File: config.mk
export PLATFORM = ihp-sg13g2
export DESIGN_NAME = video_mode_sequencer_flat
export DESIGN_NICKNAME = d
export VERILOG_FILES = /design/src/rtl/video_mode_sequencer_if.sv /design/src/rtl/video_mode_sequencer.sv /design/src/flat_wrapper.sv
export SDC_FILE = /design/constraint.sdc
export NUM_CORES = 1
export LEC_CHECK = 0
export ABC_AREA = 1
export BUFFER_PORTS_ARGS = -buffer_cell sg13g2_buf_2
export CORE_ASPECT_RATIO = 2
export CORE_MARGIN = 22
export CORE_UTILIZATION = 48
export CTS_CLUSTER_SIZE = 6
export DETAILED_ROUTE_END_ITERATION = 12
export GPL_TIMING_DRIVEN = 0
export HOLD_SLACK_MARGIN = 0.03
export PLACE_DENSITY_LB_ADDON = 0.25
export SETUP_SLACK_MARGIN = 0.3
export SLEW_MARGIN = 20
export SYNTH_ARGS = -nofsm -noshare
export SYNTH_HDL_FRONTEND = slang
export SYNTH_SLANG_ARGS = --single-unit
File: constraint.sdc
create_clock -name pxlClk -period 2.5 [get_ports pxlClk]
set_clock_uncertainty 0.15 [all_clocks]
set_input_delay 0.125 -clock pxlClk [delete_from_list [all_inputs] [get_ports pxlClk]]
set_output_delay 0.125 -clock pxlClk [all_outputs]
set_load 0.05 [all_outputs]
File: src/rtl/video_mode_sequencer_if.sv
// video_mode_sequencer_if: connects the mode sequencer to the video pipeline and the DRP engine.
//   mode_i        requested mode code (quasi-static, may glitch)
//   frame_start_i one-cycle pulse at the start of each output frame
//   mmcm_locked_i MMCM LOCKED (asynchronous)
//   ack_toggle_i  DRP engine toggles this once per completed request (asynchronous)
//   req_toggle_o  toggled once per reconfiguration request
//   state_sel_o   mode code handed to the DRP engine
//   pipe_rst_o    synchronous reset for capture/buffer/imageGen
//   blank_o       force black output, no TMDS data islands
//   busy_o        sequencer is not idle
//   timeout_err_o sticky abort flag
// master: the sequencer; slave: the pipeline/DRP side.
interface video_mode_sequencer_if #(parameter int MODE_W = 3);
    logic [MODE_W-1:0] mode_i;
    logic              frame_start_i;
    logic              mmcm_locked_i;
    logic              ack_toggle_i;
    logic              req_toggle_o;
    logic [MODE_W-1:0] state_sel_o;
    logic              pipe_rst_o;
    logic              blank_o;
    logic              busy_o;
    logic              timeout_err_o;
    modport master (
        input  mode_i, frame_start_i, mmcm_locked_i, ack_toggle_i,
        output req_toggle_o, state_sel_o, pipe_rst_o, blank_o, busy_o, timeout_err_o
    );
    modport slave (
        output mode_i, frame_start_i, mmcm_locked_i, ack_toggle_i,
        input  req_toggle_o, state_sel_o, pipe_rst_o, blank_o, busy_o, timeout_err_o
    );
endinterface

File: src/rtl/video_mode_sequencer.sv
// video_mode_sequencer: debounces a requested video mode, waits for a frame boundary, blanks and
// resets the pipeline, then hands the new state_sel to the DRP engine over a toggle handshake.
//   pxlClk  pixel clock
//   rst     synchronous, active-high reset
//   bus     video_mode_sequencer_if.master (mode request, frame pulse, lock/ack in; request and
//           pipeline control out)
module video_mode_sequencer #(
    parameter int MODE_W       = 3,
    parameter int DEFAULT_MODE = 0,
    parameter int RST_CYCLES   = 1000,
    parameter int DEBOUNCE     = 16,
    parameter int SYNC_STAGES  = 2,
    parameter int TIMEOUT      = 2**20
) (
    input logic                    pxlClk,
    input logic                    rst,
    video_mode_sequencer_if.master bus
);
    localparam int LOCK_CYCLES = 64;
    localparam int DB_W = $clog2(DEBOUNCE + 1);
    localparam int RC_W = $clog2(RST_CYCLES + 1);
    localparam int TO_W = $clog2(TIMEOUT + 1);
    localparam int LK_W = $clog2(LOCK_CYCLES + 1);
    localparam logic [MODE_W-1:0] DEF_MODE = MODE_W'(DEFAULT_MODE);
    localparam logic [DB_W-1:0] DB_MAX = DB_W'(DEBOUNCE);
    localparam logic [RC_W-1:0] RC_LAST = RC_W'(RST_CYCLES - 1);
    localparam logic [TO_W-1:0] TO_LAST = TO_W'(TIMEOUT - 1);
    localparam logic [LK_W-1:0] LK_LAST = LK_W'(LOCK_CYCLES - 1);
    typedef enum logic [2:0] {POR, IDLE, WAIT_FRAME, BLANK, WAIT_ACK, WAIT_LOCK, SETTLE} state_t;
    state_t                 state_q, state_d;
    logic [SYNC_STAGES-1:0] ack_sync_q, lock_sync_q;
    logic                   ack_prev_q, ack_prev_d;
    logic [MODE_W-1:0]      mode_prev_q, target_q, target_d, state_sel_q, state_sel_d;
    logic [DB_W-1:0]        stable_cnt_q, stable_cnt_d;
    logic [RC_W-1:0]        rst_cnt_q, rst_cnt_d;
    logic [TO_W-1:0]        tmo_cnt_q, tmo_cnt_d;
    logic [LK_W-1:0]        lock_cnt_q, lock_cnt_d;
    logic                   req_q, req_d, err_q, err_d, blank_q, busy_q;
    logic                   ack_s, lock_s, mode_ok;
    assign ack_s  = ack_sync_q[SYNC_STAGES-1];
    assign lock_s = lock_sync_q[SYNC_STAGES-1];
    // A mode changing in this very cycle counts as unstable, so it beats a coincident frameStart.
    assign mode_ok = (stable_cnt_q == DB_MAX) && (bus.mode_i == mode_prev_q);
    assign stable_cnt_d = (bus.mode_i != mode_prev_q) ? '0 :
                          (stable_cnt_q == DB_MAX) ? stable_cnt_q : stable_cnt_q + DB_W'(1);
    always_comb begin
        state_d     = state_q;
        target_d    = target_q;
        state_sel_d = state_sel_q;
        req_d       = req_q;
        ack_prev_d  = ack_prev_q;
        err_d       = err_q;
        rst_cnt_d   = rst_cnt_q;
        tmo_cnt_d   = tmo_cnt_q;
        lock_cnt_d  = '0;
        case (state_q)
            POR: begin
                // Any acknowledge seen here belongs to a request from before reset.
                ack_prev_d = ack_s;
                if (rst_cnt_q == RC_LAST) begin
                    state_d   = IDLE;
                    rst_cnt_d = '0;
                end else rst_cnt_d = rst_cnt_q + RC_W'(1);
            end
            IDLE: if (mode_ok && bus.mode_i != state_sel_q) begin
                target_d = bus.mode_i;
                state_d  = WAIT_FRAME;
            end
            WAIT_FRAME: begin
                if (!mode_ok || bus.mode_i == state_sel_q) state_d = IDLE;
                else if (bus.frame_start_i) state_d = BLANK;
            end
            BLANK: begin
                state_sel_d = target_q;
                req_d       = ~req_q;
                tmo_cnt_d   = '0;
                state_d     = WAIT_ACK;
            end
            WAIT_ACK: begin
                if (ack_s != ack_prev_q) begin
                    ack_prev_d = ack_s;
                    tmo_cnt_d  = '0;
                    state_d    = WAIT_LOCK;
                end else if (tmo_cnt_q == TO_LAST) begin
                    err_d      = 1'b1;
                    ack_prev_d = ack_s;
                    tmo_cnt_d  = tmo_cnt_q + TO_W'(1);
                    rst_cnt_d  = '0;
                    state_d    = SETTLE;
                end else tmo_cnt_d = tmo_cnt_q + TO_W'(1);
            end
            WAIT_LOCK: begin
                if (lock_s && lock_cnt_q == LK_LAST) begin
                    rst_cnt_d = '0;
                    state_d   = SETTLE;
                end else if (tmo_cnt_q == TO_LAST) begin
                    err_d      = 1'b1;
                    ack_prev_d = ack_s;
                    tmo_cnt_d  = tmo_cnt_q + TO_W'(1);
                    rst_cnt_d  = '0;
                    state_d    = SETTLE;
                end else begin
                    tmo_cnt_d  = tmo_cnt_q + TO_W'(1);
                    lock_cnt_d = lock_s ? lock_cnt_q + LK_W'(1) : '0;
                end
            end
            SETTLE: begin
                // Losing lock restarts the settle window.
                if (!lock_s) rst_cnt_d = '0;
                else if (rst_cnt_q == RC_LAST) begin
                    rst_cnt_d = '0;
                    state_d   = IDLE;
                end else rst_cnt_d = rst_cnt_q + RC_W'(1);
            end
            default: state_d = POR;
        endcase
    end
    always_ff @(posedge pxlClk) begin
        if (rst) begin
            state_q      <= POR;
            ack_sync_q   <= '0;
            lock_sync_q  <= '0;
            ack_prev_q   <= 1'b0;
            mode_prev_q  <= DEF_MODE;
            target_q     <= DEF_MODE;
            state_sel_q  <= DEF_MODE;
            stable_cnt_q <= '0;
            rst_cnt_q    <= '0;
            tmo_cnt_q    <= '0;
            lock_cnt_q   <= '0;
            req_q        <= 1'b0;
            err_q        <= 1'b0;
            blank_q      <= 1'b1;
            busy_q       <= 1'b1;
        end else begin
            state_q      <= state_d;
            ack_sync_q   <= {ack_sync_q[SYNC_STAGES-2:0], bus.ack_toggle_i};
            lock_sync_q  <= {lock_sync_q[SYNC_STAGES-2:0], bus.mmcm_locked_i};
            ack_prev_q   <= ack_prev_d;
            mode_prev_q  <= bus.mode_i;
            target_q     <= target_d;
            state_sel_q  <= state_sel_d;
            stable_cnt_q <= stable_cnt_d;
            rst_cnt_q    <= rst_cnt_d;
            tmo_cnt_q    <= tmo_cnt_d;
            lock_cnt_q   <= lock_cnt_d;
            req_q        <= req_d;
            err_q        <= err_d;
            // Outputs are registered from the next state so they carry no decode glitches.
            blank_q      <= !(state_d inside {IDLE, WAIT_FRAME});
            busy_q       <= state_d != IDLE;
        end
    end
    assign bus.req_toggle_o  = req_q;
    assign bus.state_sel_o   = state_sel_q;
    assign bus.pipe_rst_o    = blank_q;
    assign bus.blank_o       = blank_q;
    assign bus.busy_o        = busy_q;
    assign bus.timeout_err_o = err_q;
endmodule
File: src/flat_wrapper.sv
// flat-port wrapper written by rule: the top's interface ports become plain ports
module video_mode_sequencer_flat 
#(
    parameter int MODE_W       = 3,
    parameter int DEFAULT_MODE = 0,
    parameter int RST_CYCLES   = 1000,
    parameter int DEBOUNCE     = 16,
    parameter int SYNC_STAGES  = 2,
    parameter int TIMEOUT      = 2**20
)
  (pxlClk, rst, bus_mode_i, bus_frame_start_i, bus_mmcm_locked_i, bus_ack_toggle_i, bus_req_toggle_o, bus_state_sel_o, bus_pipe_rst_o, bus_blank_o, bus_busy_o, bus_timeout_err_o);
  video_mode_sequencer_if #(.MODE_W(MODE_W)) bus_i ();
  input logic pxlClk;
  input logic rst;
  input wire logic [$bits(bus_i.mode_i)-1:0] bus_mode_i;
  input wire logic [$bits(bus_i.frame_start_i)-1:0] bus_frame_start_i;
  input wire logic [$bits(bus_i.mmcm_locked_i)-1:0] bus_mmcm_locked_i;
  input wire logic [$bits(bus_i.ack_toggle_i)-1:0] bus_ack_toggle_i;
  output wire logic [$bits(bus_i.req_toggle_o)-1:0] bus_req_toggle_o;
  output wire logic [$bits(bus_i.state_sel_o)-1:0] bus_state_sel_o;
  output wire logic [$bits(bus_i.pipe_rst_o)-1:0] bus_pipe_rst_o;
  output wire logic [$bits(bus_i.blank_o)-1:0] bus_blank_o;
  output wire logic [$bits(bus_i.busy_o)-1:0] bus_busy_o;
  output wire logic [$bits(bus_i.timeout_err_o)-1:0] bus_timeout_err_o;
  assign bus_i.mode_i = bus_mode_i;
  assign bus_i.frame_start_i = bus_frame_start_i;
  assign bus_i.mmcm_locked_i = bus_mmcm_locked_i;
  assign bus_i.ack_toggle_i = bus_ack_toggle_i;
  assign bus_req_toggle_o = bus_i.req_toggle_o;
  assign bus_state_sel_o = bus_i.state_sel_o;
  assign bus_pipe_rst_o = bus_i.pipe_rst_o;
  assign bus_blank_o = bus_i.blank_o;
  assign bus_busy_o = bus_i.busy_o;
  assign bus_timeout_err_o = bus_i.timeout_err_o;
  video_mode_sequencer #(.MODE_W(MODE_W), .DEFAULT_MODE(DEFAULT_MODE), .RST_CYCLES(RST_CYCLES), .DEBOUNCE(DEBOUNCE), .SYNC_STAGES(SYNC_STAGES), .TIMEOUT(TIMEOUT)) u_core (.pxlClk(pxlClk), .rst(rst), .bus(bus_i));
endmodule
# After elaboration in Yosys (flattened, before gate mapping)
# Cells that the tools add are included.
[word_totals] regBits=64 inputBits=8 wordCells=87
[classes] addsub=4 eq_ne=20 muxes=26 bitwise_logic=3 reduce_logical=19
[op_table] operator="21-bit one-hot mux with 3 select lines" count=1
[op_table] operator="10-bit 2-to-1 mux" count=5
[op_table] operator="21-bit 2-to-1 mux" count=2
[op_table] operator="10-bit one-hot mux with 4 select lines" count=1
[op_table] operator="3-bit 2-to-1 mux" count=8
[op_table] operator="21-bit by 1-bit adder with 21-bit output (second input constant)" count=1
[op_table] operator="21-bit by 20-bit == test with 1-bit output (second input constant)" count=1
[op_table] operator="3-bit one-hot mux with 7 select lines" count=1
[op_table] operator="10-bit by 1-bit adder with 10-bit output (second input constant)" count=1
[op_table] operator="10-bit == test (second input constant)" count=1
[op_table] operator="3-bit by 2-bit == test with 1-bit output (second input constant)" count=3
[op_table] operator="3-bit == test (second input constant)" count=3
[op_table] operator="2-bit AND reduction" count=4
[op_table] operator="7-bit by 1-bit adder with 7-bit output (second input constant)" count=1
[op_table] operator="7-bit by 6-bit == test with 1-bit output (second input constant)" count=1
[op_table] operator="3-bit by 1-bit == test with 1-bit output (second input constant)" count=2
[op_table] operator="3-bit == test" count=2
[op_table] operator="1-bit 2-to-1 mux" count=6
[op_table] operator="3-bit inequality test" count=2
[op_table] operator="3-bit nonzero test" count=2
[op_table] operator="5-bit by 1-bit adder with 5-bit output (second input constant)" count=1
[op_table] operator="5-bit == test (second input constant)" count=1
[op_table] operator="5-bit OR reduction" count=1
[op_table] operator="2-bit inequality test (second input constant)" count=2
[op_table] operator="other kinds (13)" count=19

# Longest topological paths before layout
# Gate-level depths: netlist of the first run.
[depth] word_depth=9 ltp_mapped=19 mapped_depth_nobuf=19

# Worst setup path after synthesis of the first run
# No wires, ideal clock.
[synth_timing] kind="register to register" start="register u_core.tmo_cnt_q[1]" end="register u_core.rst_cnt_q[2]" setup_ns=0.118 t_arrival_ns=1.782 t_required_ns=2.232 setup_slack_ns=0.450 path_stages_with_launch=14 n_path_buf=0 period_less_slack_ns=2.050 path_cell_list="dfrbpq_1 nand2_2 nor3_2 nand4_1 nor3_2 nand4_1 nor3_2 nand4_1 nor3_2 nand3_1 nand2_2 nand3_1 nor2_1 nor2b_1"
[synth_via] elab_chain_len=4
[synth_rtl] element="start: declaration" line_no="video_mode_sequencer.sv:36" text="logic [TO_W-1:0] tmo_cnt_q, tmo_cnt_d;"
[synth_rtl] element="start signal: assignment" line_no="video_mode_sequencer.sv:145" text="tmo_cnt_q <= tmo_cnt_d;"
[synth_rtl] element="21-bit by 20-bit == test with 1-bit output *" line_no="video_mode_sequencer.sv:84, video_mode_sequencer.sv:96"
[synth_rtl] element="10-bit 2-to-1 mux *"
[synth_rtl] element="10-bit 2-to-1 mux, on equally long branches"
[synth_rtl] element="10-bit one-hot mux with 4 select lines *"
[synth_rtl] element="end signal: assignment" line_no="video_mode_sequencer.sv:144" text="rst_cnt_q <= rst_cnt_d;"
[synth_rtl] element="end: declaration" line_no="video_mode_sequencer.sv:35" text="logic [RC_W-1:0] rst_cnt_q, rst_cnt_d;"
# Mark *: on every way between the ends. The rest lies on a longest branch, timed or not. The select of a mux whose other input is x is not followed.
# A chain may end at the register's enable or synchronous reset.

# Worst setup path after layout of the first run
[layout_timing] start="register u_core.tmo_cnt_q[1]" end="register u_core.rst_cnt_q[6]"
# Same word-level chain as after synthesis.

==> out/summary.json, run 1 <==
{
  "ys_warn_count": {"value": 1},
  "seq_area_frac_synth": {"value": 53.1, "unit": "%"},
  "slew_violations": {"value": 0},
  "min_path_type": {"value": "reg2reg"},
  "die_width": {"value": 122, "unit": "µm"},
  "drt-pass1-iter-count": {"value": 4},
  "cts_buffers": {"value": 17},
  "worst-endpoint-arrival": {"value": 2.18, "unit": "ns"},
  "comb_power_share": {"value": 1.8, "unit": "%"},
  "core_utilization_of_the_finished_layout": {"value": 63.3, "unit": "%"},
  "cts_tree": {"value": "done"},
  "hold-path-endpoint": {"value": "u_core.ack_sync_q[1]$_SDFF_PP0_"},
  "flip_flop_and_latch_area": {"value": 3140, "unit": "µm²"},
  "area_growth": {"value": 30.1, "unit": "%"},
  "grt_max_degree": {"value": 17},
  "critical_path_class": {"value": "reg2reg"},
  "critical_path.n_buffers_inverters": {"value": 3},
  "initial_core_utilization": {"value": 48.7, "unit": "%"},
  "num_vias": {"value": 2933},
  "portBuffers": {"value": 14},
  "layout_min_cycle_time": {"value": 2.16, "unit": "ns"},
  "drt-vias-per-instance": {"value": 5.40},
  "hold_viol_final": {"value": 0},
  "post_drt_wl_per_cell": {"value": 19.2, "unit": "µm"},
  "routabilityCongestion": {"value": 0.500},
  "setup-tns-final": {"value": 0, "unit": "ns"},
  "ant_nets": {"value": 0},
  "remaining_routing_drc_violations": {"value": 0},
  "slowest_cell_on_crit_path": {"value": "sg13g2_dfrbpq_2"},
  "crit_fanout": {"value": 5},
  "power_density": {"value": 359, "unit": "nW/µm²"},
  "cap_violations": {"value": 0},
  "cp_top_family": {"value": "simple AND/OR/NAND/NOR gates"},
  "critical_path.reg2reg.startpoint": {"value": "u_core.tmo_cnt_q[1]$_SDFFE_PP0P_"},
  "design.portCount": {"value": 16},
  "multiInputGateArea": {"value": 2340, "unit": "µm²"},
  "clock_sinks": {"value": 64},
  "synth_cells": {"value": 404},
  "gr-usage-all-layers": {"value": 6.22, "unit": "%"},
  "synth_cell_types": {"value": 25},
  "achievable_freq": {"value": 462, "unit": "MHz"},
  "drt_iter0_drc": {"value": 179},
  "critical-path-top-cell-by-count": {"value": "sg13g2_nor3_2"},
  "postSynthRegisterBits": {"value": 64},
  "syn_avg_cell_area": {"value": 14.6, "unit": "µm²"},
  "net-switching-power": {"value": 0.000390, "unit": "W"},
  "timing.max_slew.rel_slack": {"value": 79.1, "unit": "%"},
  "rsz_0062_raised_after_global_routing": {"value": "yes"},
  "worst-r2r-setup-slack": {"value": 0.34, "unit": "ns"},
  "n_fill_cell": {"value": 627},
  "initial_antenna_violation_count": {"value": 0},
  "floorplan.tapcells": {"value": 0},
  "worst_hold_path.num_cells": {"value": 1},
  "final_clock_period_utilization_by_the_worst_path": {"value": 86.5, "unit": "%"},
  "height_of_the_die": {"value": 201, "unit": "µm"},
  "timing.hold.worst.start": {"value": "u_core.ack_sync_q[0]$_SDFF_PP0_"},
  "cts-root-buf": {"value": "sg13g2_buf_8"},
  "routed_wl": {"value": 10.4, "unit": "mm"},
  "clk_pin_slew_worst_paths": {"value": 0.03, "unit": "ns"},
  "worst-r2r-cell-count": {"value": 16},
  "cts-root-to-sink-buffers": {"value": 2},
  "grt_remaining_overflow": {"value": 0},
  "global_route_wire_length_before_repair": {"value": 16.8, "unit": "mm"},
  "worstSetupStartpoint": {"value": "u_core.tmo_cnt_q[1]$_SDFFE_PP0P_"},
  "cp-start-kind": {"value": "register"},
  "p_clk_share": {"value": 47.5, "unit": "%"},
  "post_synth_top_flop": {"value": "sg13g2_dfrbpq_1"},
  "critPathMaxStageDelay": {"value": 0.19, "unit": "ns"},
  "netlist_area_before_placement": {"value": 5900, "unit": "µm²"},
  "hold_slack": {"value": 0.101, "unit": "ns"},
  "grt_pass1_vias": {"value": 2754},
  "die_area": {"value": 24600, "unit": "µm²"},
  "vdd_ir_drop_max": {"value": 0.00521, "unit": "V"},
  "setup_viol": {"value": 0},
  "clock_tree.htree_level_count": {"value": 4},
  "diodes": {"value": 0},
  "violations_in_the_final_reports": {"value": "max-fanout violations"},
  "placeableCoreArea": {"value": 12100, "unit": "µm²"},
  "leakage": {"value": 320, "unit": "nW"},
  "power.share.sequential": {"value": 50.6, "unit": "%"},
  "drv_fanout": {"value": 1},
  "cell_internal_pwr": {"value": 0.00237, "unit": "W"},
  "final_layout_size_suffix_gt1_share": {"value": 10.3, "unit": "%"},
  "core.rowCount": {"value": 41},
  "worst_skew_pair.late_latency": {"value": 0.29, "unit": "ns"},
  "series_of_cell_instances_along_the_critical_path": {"value": "nand2_2 > nor3_2 > nand4_1 > nor3_2 > nand4_1 > buf_1 > nor3_2 > nand4_1 > buf_4 > nor3_2 > nand3_1 > buf_4 > nand2_2 > nand2_2 > nand2_1 > a21oi_1"},
  "num-nets-final": {"value": 553},
  "run_status": {"value": "finished with violations"},
  "power.share.switching": {"value": 14.2, "unit": "%"},
  "timing.critical_path.required": {"value": 2.51, "unit": "ns"},
  "tightest_slew": {"value": 0.524, "unit": "ns"},
  "detailed_place_hpwl": {"value": 7.86, "unit": "mm"},
  "fin_total_pwr": {"value": 0.00276, "unit": "W"},
  "endpoint_kind": {"value": "register"},
  "worst_r2r_endpoint": {"value": "u_core.rst_cnt_q[6]$_SDFFE_PP0P_"}
}
[synthesized netlist by cell type (3+ instances only)]
master           instances  share of area (%)
sg13g2_nand2b_1          8                1.2
sg13g2_nand2_1          51                6.3
sg13g2_nor3_1           20                3.1
sg13g2_a22oi_1           3               0.55
sg13g2_nor2b_1           5               0.77
sg13g2_nand3_1          18                2.8
sg13g2_a21oi_1          47                7.2
sg13g2_a221oi_1          4               0.98
sg13g2_nor4_1            3               0.55
sg13g2_dfrbpq_1         64                 53
sg13g2_xnor2_1           4               0.98
sg13g2_inv_1            70                6.5
sg13g2_and3_1            5                1.1
sg13g2_nor2_1           49                6.0
sg13g2_nand4_1           7                1.3
sg13g2_o21ai_1          23                3.5
sg13g2_buf_1            10                1.2
sg13g2_nand2_2           3               0.55
sg13g2_nor3_2            4                1.1
[cells in the final DEF, fill, tap and decap left out, types with 2 or more instances in the layout]
cell type	count
sg13g2_a21oi_1	46
sg13g2_a221oi_1	4
sg13g2_a22oi_1	3
sg13g2_and3_1	5
sg13g2_buf_1	43
sg13g2_buf_16	16
sg13g2_buf_2	17
sg13g2_buf_4	3
sg13g2_dfrbpq_1	62
sg13g2_dfrbpq_2	2
sg13g2_dlygate4sd3_1	6
sg13g2_inv_1	69
sg13g2_nand2_1	47
sg13g2_nand2_2	7
sg13g2_nand2b_1	8
sg13g2_nand3_1	18
sg13g2_nand4_1	7
sg13g2_nor2_1	46
sg13g2_nor2_2	3
sg13g2_nor2b_1	5
sg13g2_nor3_1	20
sg13g2_nor3_2	4
sg13g2_nor4_1	3
sg13g2_o21ai_1	23
sg13g2_tiehi	64
sg13g2_xnor2_1	4
[layer usage]
layer   wire [µm]  share of wire, %  vias up  GRT usage, %
Metal5          0                 0        -             0
Metal1          -                 -     1583             -
Metal4        865               8.3        0         0.812
Metal3       3230                31      116          7.16
Metal2       6350                61     1234          18.9
[per-stage QoR]
stage,instances,area (µm²),setup WS [ns]
after global routing,543,7680,0.185
after global placement,481,6480,-0.0509
after CTS,529,7530,0.304
after detailed placement,490,6550,-0.106
final,543,7680,0.337
after floorplan,467,6360,0.450
[kinds of logic after synthesis]
family / after synthesis / share of synthesized area [%]
simple gates: 177 / 25.5
xor+xnor: 5 / 1.23
other cells: 1 / 0.123
compound gates: 77 / 12.3
flops: 64 / 53.1
buf+inv: 80 / 7.69
[cell type report]
class	count	area share, %
flip-flops and latches	64	40.9
multi-input cells	259	30.4
clock buffers	17	9.76
repair buffers	59	6.97
tie cells	64	6.05
inverters	70	4.99
plain buffers	10	0.945
[worst reg2reg max path, stage by stage, from the launching register on]
cell and delay, ns:
sg13g2_dfrbpq_2 0.19, sg13g2_nand2_2 0.06, sg13g2_nor3_2 0.10, sg13g2_nand4_1 0.18, sg13g2_nor3_2 0.14, sg13g2_nand4_1 0.16
sg13g2_buf_1 0.12, sg13g2_nor3_2 0.09, sg13g2_nand4_1 0.13, sg13g2_buf_4 0.12, sg13g2_nor3_2 0.12, sg13g2_nand3_1 0.10
sg13g2_buf_4 0.11, sg13g2_nand2_2 0.05, sg13g2_nand2_2 0.10, sg13g2_nand2_1 0.06, sg13g2_a21oi_1 0.06
[power groups by stage]
stage | logic [W] | registers (W) | clock network [W]
after floorplan | 0.0000297 | 0.00141 | 0
after global placement | 0.0000411 | 0.00141 | 0
after detailed placement | 0.0000434 | 0.00141 | 0
after CTS | 0.0000492 | 0.00140 | 0.00133
after global routing | 0.0000572 | 0.00140 | 0.00137
final | 0.0000503 | 0.00140 | 0.00131
[registers in the layout, indices dropped and copies added (netlist names), 3 cells and up]
name	cells
u_core.mode_prev_q	3
u_core.rst_cnt_q	10
u_core.target_q	3
u_core.lock_cnt_q	7
u_core.bus.state_sel_o	3
u_core.tmo_cnt_q	21
u_core.state_q	3
u_core.stable_cnt_q	5
[how the worst max path moves through the flow]
stage                                         to  slack [ns]  depth (start not counted)
6_report        u_core.rst_cnt_q[6]$_SDFFE_PP0P_        0.34                         16
5_1_grt         u_core.rst_cnt_q[6]$_SDFFE_PP0P_        0.18                         16
4_1_cts        u_core.tmo_cnt_q[13]$_SDFFE_PP0P_        0.30                         18
3_5_place_dp    u_core.rst_cnt_q[3]$_SDFFE_PP0P_       -0.11                         13
3_3_place_gp    u_core.rst_cnt_q[4]$_SDFFE_PP0P_       -0.05                         13
2_1_floorplan   u_core.rst_cnt_q[2]$_SDFFE_PP0P_        0.45                         13
[what timing repair did]
item	4_1_cts	5_1_grt
setup buffers	16	14
gates resized for setup	0	16
setup endpoints to repair	26	39
pin swaps	7	13
hold buffers	6	0
hold endpoints to repair	14	0
(Power assumes the default switching activity.)
==> inputs of run 2 (changes only) <==
- CELL_PAD_IN_SITES_DETAIL_PLACEMENT: not set -> 0
- CELL_PAD_IN_SITES_GLOBAL_PLACEMENT: not set -> 2
- CORE_UTILIZATION: 48 -> 40
==> run 2 against run 1 <==
Register-to-register slack gained 0.05 ns. Highest routed layer unchanged. The flow still finishes with violations (max-fanout violations). Critical endpoint unchanged. Non-clock buffer count shrank 16. Sequential power is essentially flat. Via count shrank 4.3%. Final area shrank 1.9%.
==> out/summary.json, run 2 (same netlist as run 1, synthesis figures left out) <==
{
  "registers_with_the_most_flip_flops": {"value": "u_core.tmo_cnt_q: 21 flops, u_core.rst_cnt_q: 10 flops, u_core.lock_cnt_q: 7 flops"},
  "achievable_freq": {"value": 473, "unit": "MHz"},
  "slowest_cell_on_crit_path": {"value": "sg13g2_dfrbpq_2"},
  "routed_wl": {"value": 10.5, "unit": "mm"},
  "registers.top_by_ff_count": {"value": "u_core.tmo_cnt_q"},
  "worst-endpoint-arrival": {"value": 2.13, "unit": "ns"},
  "rsz_0062_raised_after_global_routing": {"value": "yes"},
  "design.portCount": {"value": 16},
  "initial_core_utilization": {"value": 40.6, "unit": "%"},
  "place_inst": {"value": 490},
  "cts-root-buf": {"value": "sg13g2_buf_8"},
  "power_density": {"value": 367, "unit": "nW/µm²"},
  "die_area": {"value": 28000, "unit": "µm²"},
  "clk_pin_slew_worst_paths": {"value": 0.03, "unit": "ns"},
  "final_cell_mix": {"value": "sg13g2_inv_1 (70), sg13g2_tiehi (64), sg13g2_dfrbpq_1 (62), sg13g2_nand2_1 (48)"},
  "instances_no_fill": {"value": 527},
  "critical-path-top-cell-by-count": {"value": "sg13g2_nor3_2"},
  "core.rowCount": {"value": 45},
  "endpoint_kind": {"value": "register"},
  "final_clock_period_utilization_by_the_worst_path": {"value": 84.6, "unit": "%"},
  "drt-pass1-iter-count": {"value": 4},
  "remaining_routing_drc_violations": {"value": 0},
  "cp_top_family": {"value": "simple AND/OR/NAND/NOR gates"},
  "placeableCoreArea": {"value": 14500, "unit": "µm²"},
  "largest_reg_flops": {"value": 21},
  "vdd_ir_drop_max": {"value": 0.00467, "unit": "V"},
  "timing.max_slew.rel_slack": {"value": 80.7, "unit": "%"},
  "timing.critical_path.required": {"value": 2.51, "unit": "ns"},
  "cts_buffers": {"value": 17},
  "gr-usage-all-layers": {"value": 5.55, "unit": "%"},
  "grt_max_degree": {"value": 17},
  "cts_tree": {"value": "done"},
  "routabilityCongestion": {"value": 0.496},
  "drv_fanout": {"value": 1},
  "violations_in_the_final_reports": {"value": "max-fanout violations"},
  "leakage": {"value": 466, "unit": "nW"},
  "series_of_cell_instances_along_the_critical_path": {"value": "nand2_2 > nor3_2 > nand4_1 > nor3_2 > nand4_1 > nor3_2 > nand4_1 > buf_2 > nor3_2 > nand3_1 > buf_4 > nand2_2 > nand2_2 > nand2_1 > a21oi_1"},
  "initial_antenna_violation_count": {"value": 0},
  "height_of_the_die": {"value": 216, "unit": "µm"},
  "cts-root-to-sink-buffers": {"value": 2},
  "ant_nets": {"value": 0},
  "cp-start-kind": {"value": "register"},
  "tightest_slew": {"value": 0.484, "unit": "ns"},
  "floorplan.tapcells": {"value": 0},
  "worst_skew_pair.late_latency": {"value": 0.29, "unit": "ns"},
  "hold_viol_final": {"value": 0},
  "clock_sinks": {"value": 64},
  "num_vias": {"value": 2808},
  "run_status": {"value": "finished with violations"},
  "diodes": {"value": 0},
  "commonest_non_fill_non_tap_cell_in_the_layout": {"value": "sg13g2_inv_1"},
  "final_layout_size_suffix_gt1_share": {"value": 9.30, "unit": "%"},
  "critical_path_class": {"value": "reg2reg"},
  "cap_violations": {"value": 0},
  "critical_path.n_buffers_inverters": {"value": 2},
  "hold_slack": {"value": 0.108, "unit": "ns"},
  "die_width": {"value": 130, "unit": "µm"},
  "core_utilization_of_the_finished_layout": {"value": 51.8, "unit": "%"},
  "grt_pass1_vias": {"value": 2761},
  "n_fill_cell": {"value": 877},
  "min_path_type": {"value": "reg2reg"},
  "setup_viol": {"value": 0},
  "detailed_place_hpwl": {"value": 8.16, "unit": "mm"},
  "slew_violations": {"value": 0},
  "grt_remaining_overflow": {"value": 0},
  "portBuffers": {"value": 14},
  "num-nets-final": {"value": 537},
  "drt_iter0_drc": {"value": 120},
  "crit_fanout": {"value": 5},
  "drt-vias-per-instance": {"value": 5.33},
  "post_drt_wl_per_cell": {"value": 19.9, "unit": "µm"},
  "area_growth": {"value": 27.6, "unit": "%"},
  "clock_tree.htree_level_count": {"value": 4},
  "layout_min_cycle_time": {"value": 2.11, "unit": "ns"},
  "critPathMaxStageDelay": {"value": 0.19, "unit": "ns"},
  "worst-r2r-setup-slack": {"value": 0.39, "unit": "ns"},
  "global_route_wire_length_before_repair": {"value": 16.9, "unit": "mm"}
}
run 2: cell count changes in the layout (fill, tap and decap cells not counted), sizes merged:
cell | previous run | this run
buf | 80 | 64
run 2: final timing paths:
check	from	end	depth (start not counted)
hold / removal	u_core.ack_sync_q[0]$_SDFF_PP0_	u_core.ack_sync_q[1]$_SDFF_PP0_	1
setup reg to reg	u_core.tmo_cnt_q[1]$_SDFFE_PP0P_	u_core.rst_cnt_q[6]$_SDFFE_PP0P_	15
hold reg to reg	u_core.ack_sync_q[0]$_SDFF_PP0_	u_core.ack_sync_q[1]$_SDFF_PP0_	1
setup / recovery	u_core.tmo_cnt_q[1]$_SDFFE_PP0P_	u_core.rst_cnt_q[6]$_SDFFE_PP0P_	15
run 2: cell type report:
class / count / area, µm² / share of cell area (%)
clock buffers: 17 / 749 / 9.95
plain buffers: 10 / 72.6 / 0.964
multi-input cells: 259 / 2320 / 30.8
flip-flops and latches: 64 / 3140 / 41.7
inverters: 70 / 381 / 5.06
repair buffers: 43 / 403 / 5.35
tie cells: 64 / 464 / 6.17
run 2: per-layer routing:
| layer | up-vias | GRT usage (%) | wire (µm) |
|---|---|---|---|
| Metal5 | - | 0 | 0 |
| Metal4 | 0 | 0 | 447 |
| Metal3 | 57 | 7.21 | 3730 |
| Metal2 | 1201 | 16.4 | 6340 |
| Metal1 | 1550 | - | - |
run 2: metrics by stage:
stage	setup slack (ns)	total power [W]	setup TNS, ns	instance area, µm²
finish	0.386	0.00276	0	7530
global route	0.200	0.00284	0	7530
CTS	0.301	0.00278	0	7460
detailed placement	-0.0657	0.00145	-0.644	6550
global placement	-0.0696	0.00145	-0.588	6480
floorplan	0.450	0.00144	0	6360
run 2: repair_timing:
item | in CTS | in global routing
endpoints found under the hold margin | 14 | 0
setup buffers | 8 | 6
setup endpoints to repair | 26 | 37
hold buffers | 6 | 0
resized for setup | 0 | 8
pin swaps | 7 | 11
run 2: power breakdown:
| group | switching, W | internal [W] |
|---|---|---|
| Clock | 0.000360 | 0.000955 |
| Sequential | 0.00000270 | 0.00139 |
| Combinational | 0.0000333 | 0.0000177 |
==> inputs of run 3 (changes only) <==
- ABC_AREA: 1 -> 0
- CORE_UTILIZATION: 40 -> 37
- clock period: 2.5 -> 1.9 ns (I/O delays scaled with it)
==> run 3 against run 2 <==
The run still ends with max-fanout violations unresolved. Area after synthesis increased by 5.2%. Worst hold slack worse by 0.012 ns. Sequential power increased by 31%. Core utilization is 1.8 points lower. Critical path depth fell by 7. Final area increased by 10%. Clock power grew 31%. Setup slack lost 0.15 ns. Non-clock buffer count grew 32. Critical path type unchanged. Critical endpoint is now u_core.bus.blank_o$_SDFF_PP1_. Largest power group unchanged.
==> out/summary.json, run 3 <==
{
  "run_status": {"value": "finished with violations"},
  "violations_in_the_final_reports": {"value": "max-fanout violations"},
  "remaining_routing_drc_violations": {"value": 0},
  "initial_antenna_violation_count": {"value": 0},
  "routabilityCongestion": {"value": 0.490},
  "rsz_0062_raised_after_global_routing": {"value": "yes"},
  "slowest_cell_on_crit_path": {"value": "sg13g2_mux2_1"},
  "die_width": {"value": 136, "unit": "µm"},
  "synth_compound_gate_area_share": {"value": 13.5, "unit": "%"},
  "drv_fanout": {"value": 1},
  "synth_simple_gate_area_share": {"value": 26.9, "unit": "%"},
  "area_growth": {"value": 33.5, "unit": "%"},
  "final_layout_size_suffix_gt1_share": {"value": 16.4, "unit": "%"},
  "seq_area_frac_synth": {"value": 50.5, "unit": "%"},
  "power.share.sequential": {"value": 50.5, "unit": "%"},
  "net-switching-power": {"value": 0.000527, "unit": "W"},
  "worst-r2r-cell-count": {"value": 8},
  "achievable_freq": {"value": 601, "unit": "MHz"},
  "post_synth_top_flop": {"value": "sg13g2_dfrbpq_1"},
  "hold_viol_final": {"value": 0},
  "grt_max_degree": {"value": 17},
  "largest_family_of_logic_cells_by_synthesized_area": {"value": "simple AND/OR/NAND/NOR gates"},
  "cell_internal_pwr": {"value": 0.00312, "unit": "W"},
  "timing.max_slew.rel_slack": {"value": 89.6, "unit": "%"},
  "timing.critical_path.required": {"value": 1.92, "unit": "ns"},
  "power_density": {"value": 440, "unit": "nW/µm²"},
  "metal4_usage": {"value": 0, "unit": "%"},
  "leakage": {"value": 553, "unit": "nW"},
  "clock_tree.htree_level_count": {"value": 4},
  "grt_use_metal2": {"value": 18.8, "unit": "%"},
  "core.rowCount": {"value": 48},
  "worst_hold_path.num_cells": {"value": 6},
  "grt_pass1_vias": {"value": 3012},
  "grt_remaining_overflow": {"value": 0},
  "largest_reg_flops": {"value": 21},
  "ant_nets": {"value": 0},
  "routed_wl": {"value": 12.7, "unit": "mm"},
  "min_path_type": {"value": "in2reg"},
  "drt-pass1-iter-count": {"value": 4},
  "detailed_place_hpwl": {"value": 9.22, "unit": "mm"},
  "cts_buffers": {"value": 17},
  "postSynthRegisterBits": {"value": 64},
  "cap_violations": {"value": 0},
  "netlist_area_before_placement": {"value": 6210, "unit": "µm²"},
  "critical_path_class": {"value": "reg2reg"},
  "cts-root-buf": {"value": "sg13g2_buf_8"},
  "layout_min_cycle_time": {"value": 1.66, "unit": "ns"},
  "slew_violations": {"value": 0},
  "tightest_slew": {"value": 0.262, "unit": "ns"},
  "registers.top_by_ff_count": {"value": "u_core.tmo_cnt_q"},
  "die_area": {"value": 30800, "unit": "µm²"},
  "worst-endpoint-arrival": {"value": 1.69, "unit": "ns"},
  "cts-root-to-sink-buffers": {"value": 2},
  "global_route.usage.metal3": {"value": 7.28, "unit": "%"},
  "ys_warn_count": {"value": 1},
  "hold_slack": {"value": 0.0962, "unit": "ns"},
  "final_cell_mix": {"value": "sg13g2_tiehi (64), sg13g2_dfrbpq_1 (50), sg13g2_a21oi_1 (48), sg13g2_buf_1 (40), sg13g2_nor2_1 (40)"},
  "global_route_wire_length_before_repair": {"value": 20.1, "unit": "mm"},
  "synthMuxAreaShare": {"value": 0.585, "unit": "%"},
  "synth_cell_types": {"value": 31},
  "clock_sinks": {"value": 64},
  "synth_cells": {"value": 396},
  "commonest_non_fill_non_tap_cell_in_the_layout": {"value": "sg13g2_tiehi"},
  "series_of_cell_instances_along_the_critical_path": {"value": "nand4_1 > nor3_2 > buf_8 > nand4_1 > buf_2 > a221oi_1 > mux2_1 > nand2_2"},
  "critPathMaxStageDelay": {"value": 0.22, "unit": "ns"},
  "comb_power_share": {"value": 2.1, "unit": "%"},
  "fin_total_pwr": {"value": 0.00365, "unit": "W"},
  "critical-path-top-cell-by-count": {"value": "sg13g2_nand4_1"},
  "crit_fanout": {"value": 3},
  "setup_viol": {"value": 0},
  "cp-start-kind": {"value": "register"},
  "drt_iter0_drc": {"value": 163},
  "vdd_ir_drop_max": {"value": 0.00528, "unit": "V"},
  "global_route.peak_usage_layer": {"value": "Metal2"},
  "final_clock_period_utilization_by_the_worst_path": {"value": 87.5, "unit": "%"},
  "num_vias": {"value": 3070},
  "height_of_the_die": {"value": 227, "unit": "µm"},
  "design.portCount": {"value": 16},
  "worst_skew_pair.late_latency": {"value": 0.29, "unit": "ns"},
  "diodes": {"value": 0},
  "drt-vias-per-instance": {"value": 5.65},
  "clk_pin_slew_worst_paths": {"value": 0.03, "unit": "ns"},
  "yosys.area_share.xor_xnor": {"value": 4.44, "unit": "%"},
  "p_clk_share": {"value": 47.4, "unit": "%"},
  "largest_cells_by_area_after_synthesis": {"value": "sg13g2_dfrbpq_1 (51%), sg13g2_a21oi_1 (7.5%), sg13g2_nor2_1 (5.3%)"},
  "floorplan.tapcells": {"value": 0},
  "synth_area_leader_cell": {"value": "sg13g2_dfrbpq_1"},
  "ys_top_cells_by_count": {"value": "sg13g2_dfrbpq_1 (64), sg13g2_a21oi_1 (51), sg13g2_nor2_1 (45), sg13g2_nand2_1 (29), sg13g2_o21ai_1 (28)"},
  "gr-usage-all-layers": {"value": 6.19, "unit": "%"},
  "post_drt_wl_per_cell": {"value": 23.4, "unit": "µm"},
  "initial_core_utilization": {"value": 37.5, "unit": "%"},
  "netlist.area_leader.share": {"value": 50.5, "unit": "%"},
  "syn_avg_cell_area": {"value": 15.7, "unit": "µm²"},
  "post-synth-top-count-cell": {"value": "sg13g2_dfrbpq_1"},
  "portBuffers": {"value": 15},
  "power.share.switching": {"value": 14.4, "unit": "%"},
  "cts_tree": {"value": "done"},
  "num-nets-final": {"value": 553},
  "registers_with_the_most_flip_flops": {"value": "u_core.tmo_cnt_q: 21 flops, u_core.rst_cnt_q: 10 flops, u_core.lock_cnt_q: 7 flops"},
  "endpoint_kind": {"value": "register"},
  "placeableCoreArea": {"value": 16500, "unit": "µm²"}
}
-- run 3: timing repair --
action / CTS / global route
endpoints found under the hold margin: 15 / 0
pin swaps: 11 / 13
setup buffers: 21 / 10
endpoints found under the setup margin: 47 / 37
cloned: 0 / 0
gates resized for setup: 34 / 30
hold buffers: 8 / 0
-- run 3: final timing paths --
path                                                       start                               end  slack [ns]
worst max register to register  u_core.tmo_cnt_q[7]$_SDFFE_PP0P_     u_core.bus.blank_o$_SDFF_PP1_        0.24
worst max-delay path            u_core.tmo_cnt_q[7]$_SDFFE_PP0P_     u_core.bus.blank_o$_SDFF_PP1_        0.24
worst min-delay path                           bus_frame_start_i     u_core.bus.blank_o$_SDFF_PP1_         0.1
worst min register to register  u_core.lock_sync_q[0]$_SDFF_PP0_  u_core.lock_sync_q[1]$_SDFF_PP0_        0.11
-- run 3: metrics by stage --
stage               utilization [%]  TNS (ns)  cells  instance area (µm²)  setup slack [ns]
finish                         50.1         0    543                 8280             0.237
global route                   50.1         0    543                 8280             0.156
CTS                            48.6         0    533                 8050             0.238
detailed placement             41.7     -1.98    487                 6890            -0.260
global placement               41.1     -1.62    474                 6800            -0.208
floorplan                         -         0    459                 6660             0.309
-- run 3: cell type report --
| cell class | instances | area, µm² |
|---|---|---|
| Sequential cell | 64 | 3160 |
| Clock buffer | 17 | 749 |
| Timing Repair Buffer | 67 | 715 |
| Tie cell | 64 | 464 |
| Inverter | 19 | 103 |
| Fill cell | 1017 | 8260 |
| Buffer | 18 | 174 |
| Multi-Input combinational cell | 294 | 2920 |
-- run 3: kinds of logic after synthesis --
| family | after synthesis |
|---|---|
| xor+xnor | 19 |
| other cells | 1 |
| simple gates | 184 |
| mux | 2 |
| flops | 64 |
| buf+inv | 37 |
| compound gates | 89 |
-- run 3: power groups by stage --
stage	Sequential, W	Clock (W)	Combinational (W)
final	0.00184	0.00173	0.0000748
after global routing	0.00184	0.00182	0.0000852
after CTS	0.00184	0.00176	0.0000733
after detailed placement	0.00186	0	0.0000619
after global placement	0.00186	0	0.0000578
after floorplan	0.00185	0	0.0000404
-- run 3: critical path, delay by kind of cell, from the launching register on --
kind	cells	cell delay, ns
muxes	1	0.22
buffers and inverters	2	0.25
AOI/OAI and AO/OA	1	0.19
and+or+nand+nor	4	0.55
DFF	1	0.19
-- run 3: metal layers --
metal | vias up | routed length, µm
Metal1 | 1655 | -
Metal2 | 1366 | 8220
Metal3 | 49 | 4140
Metal4 | 0 | 369
Metal5 | - | 0
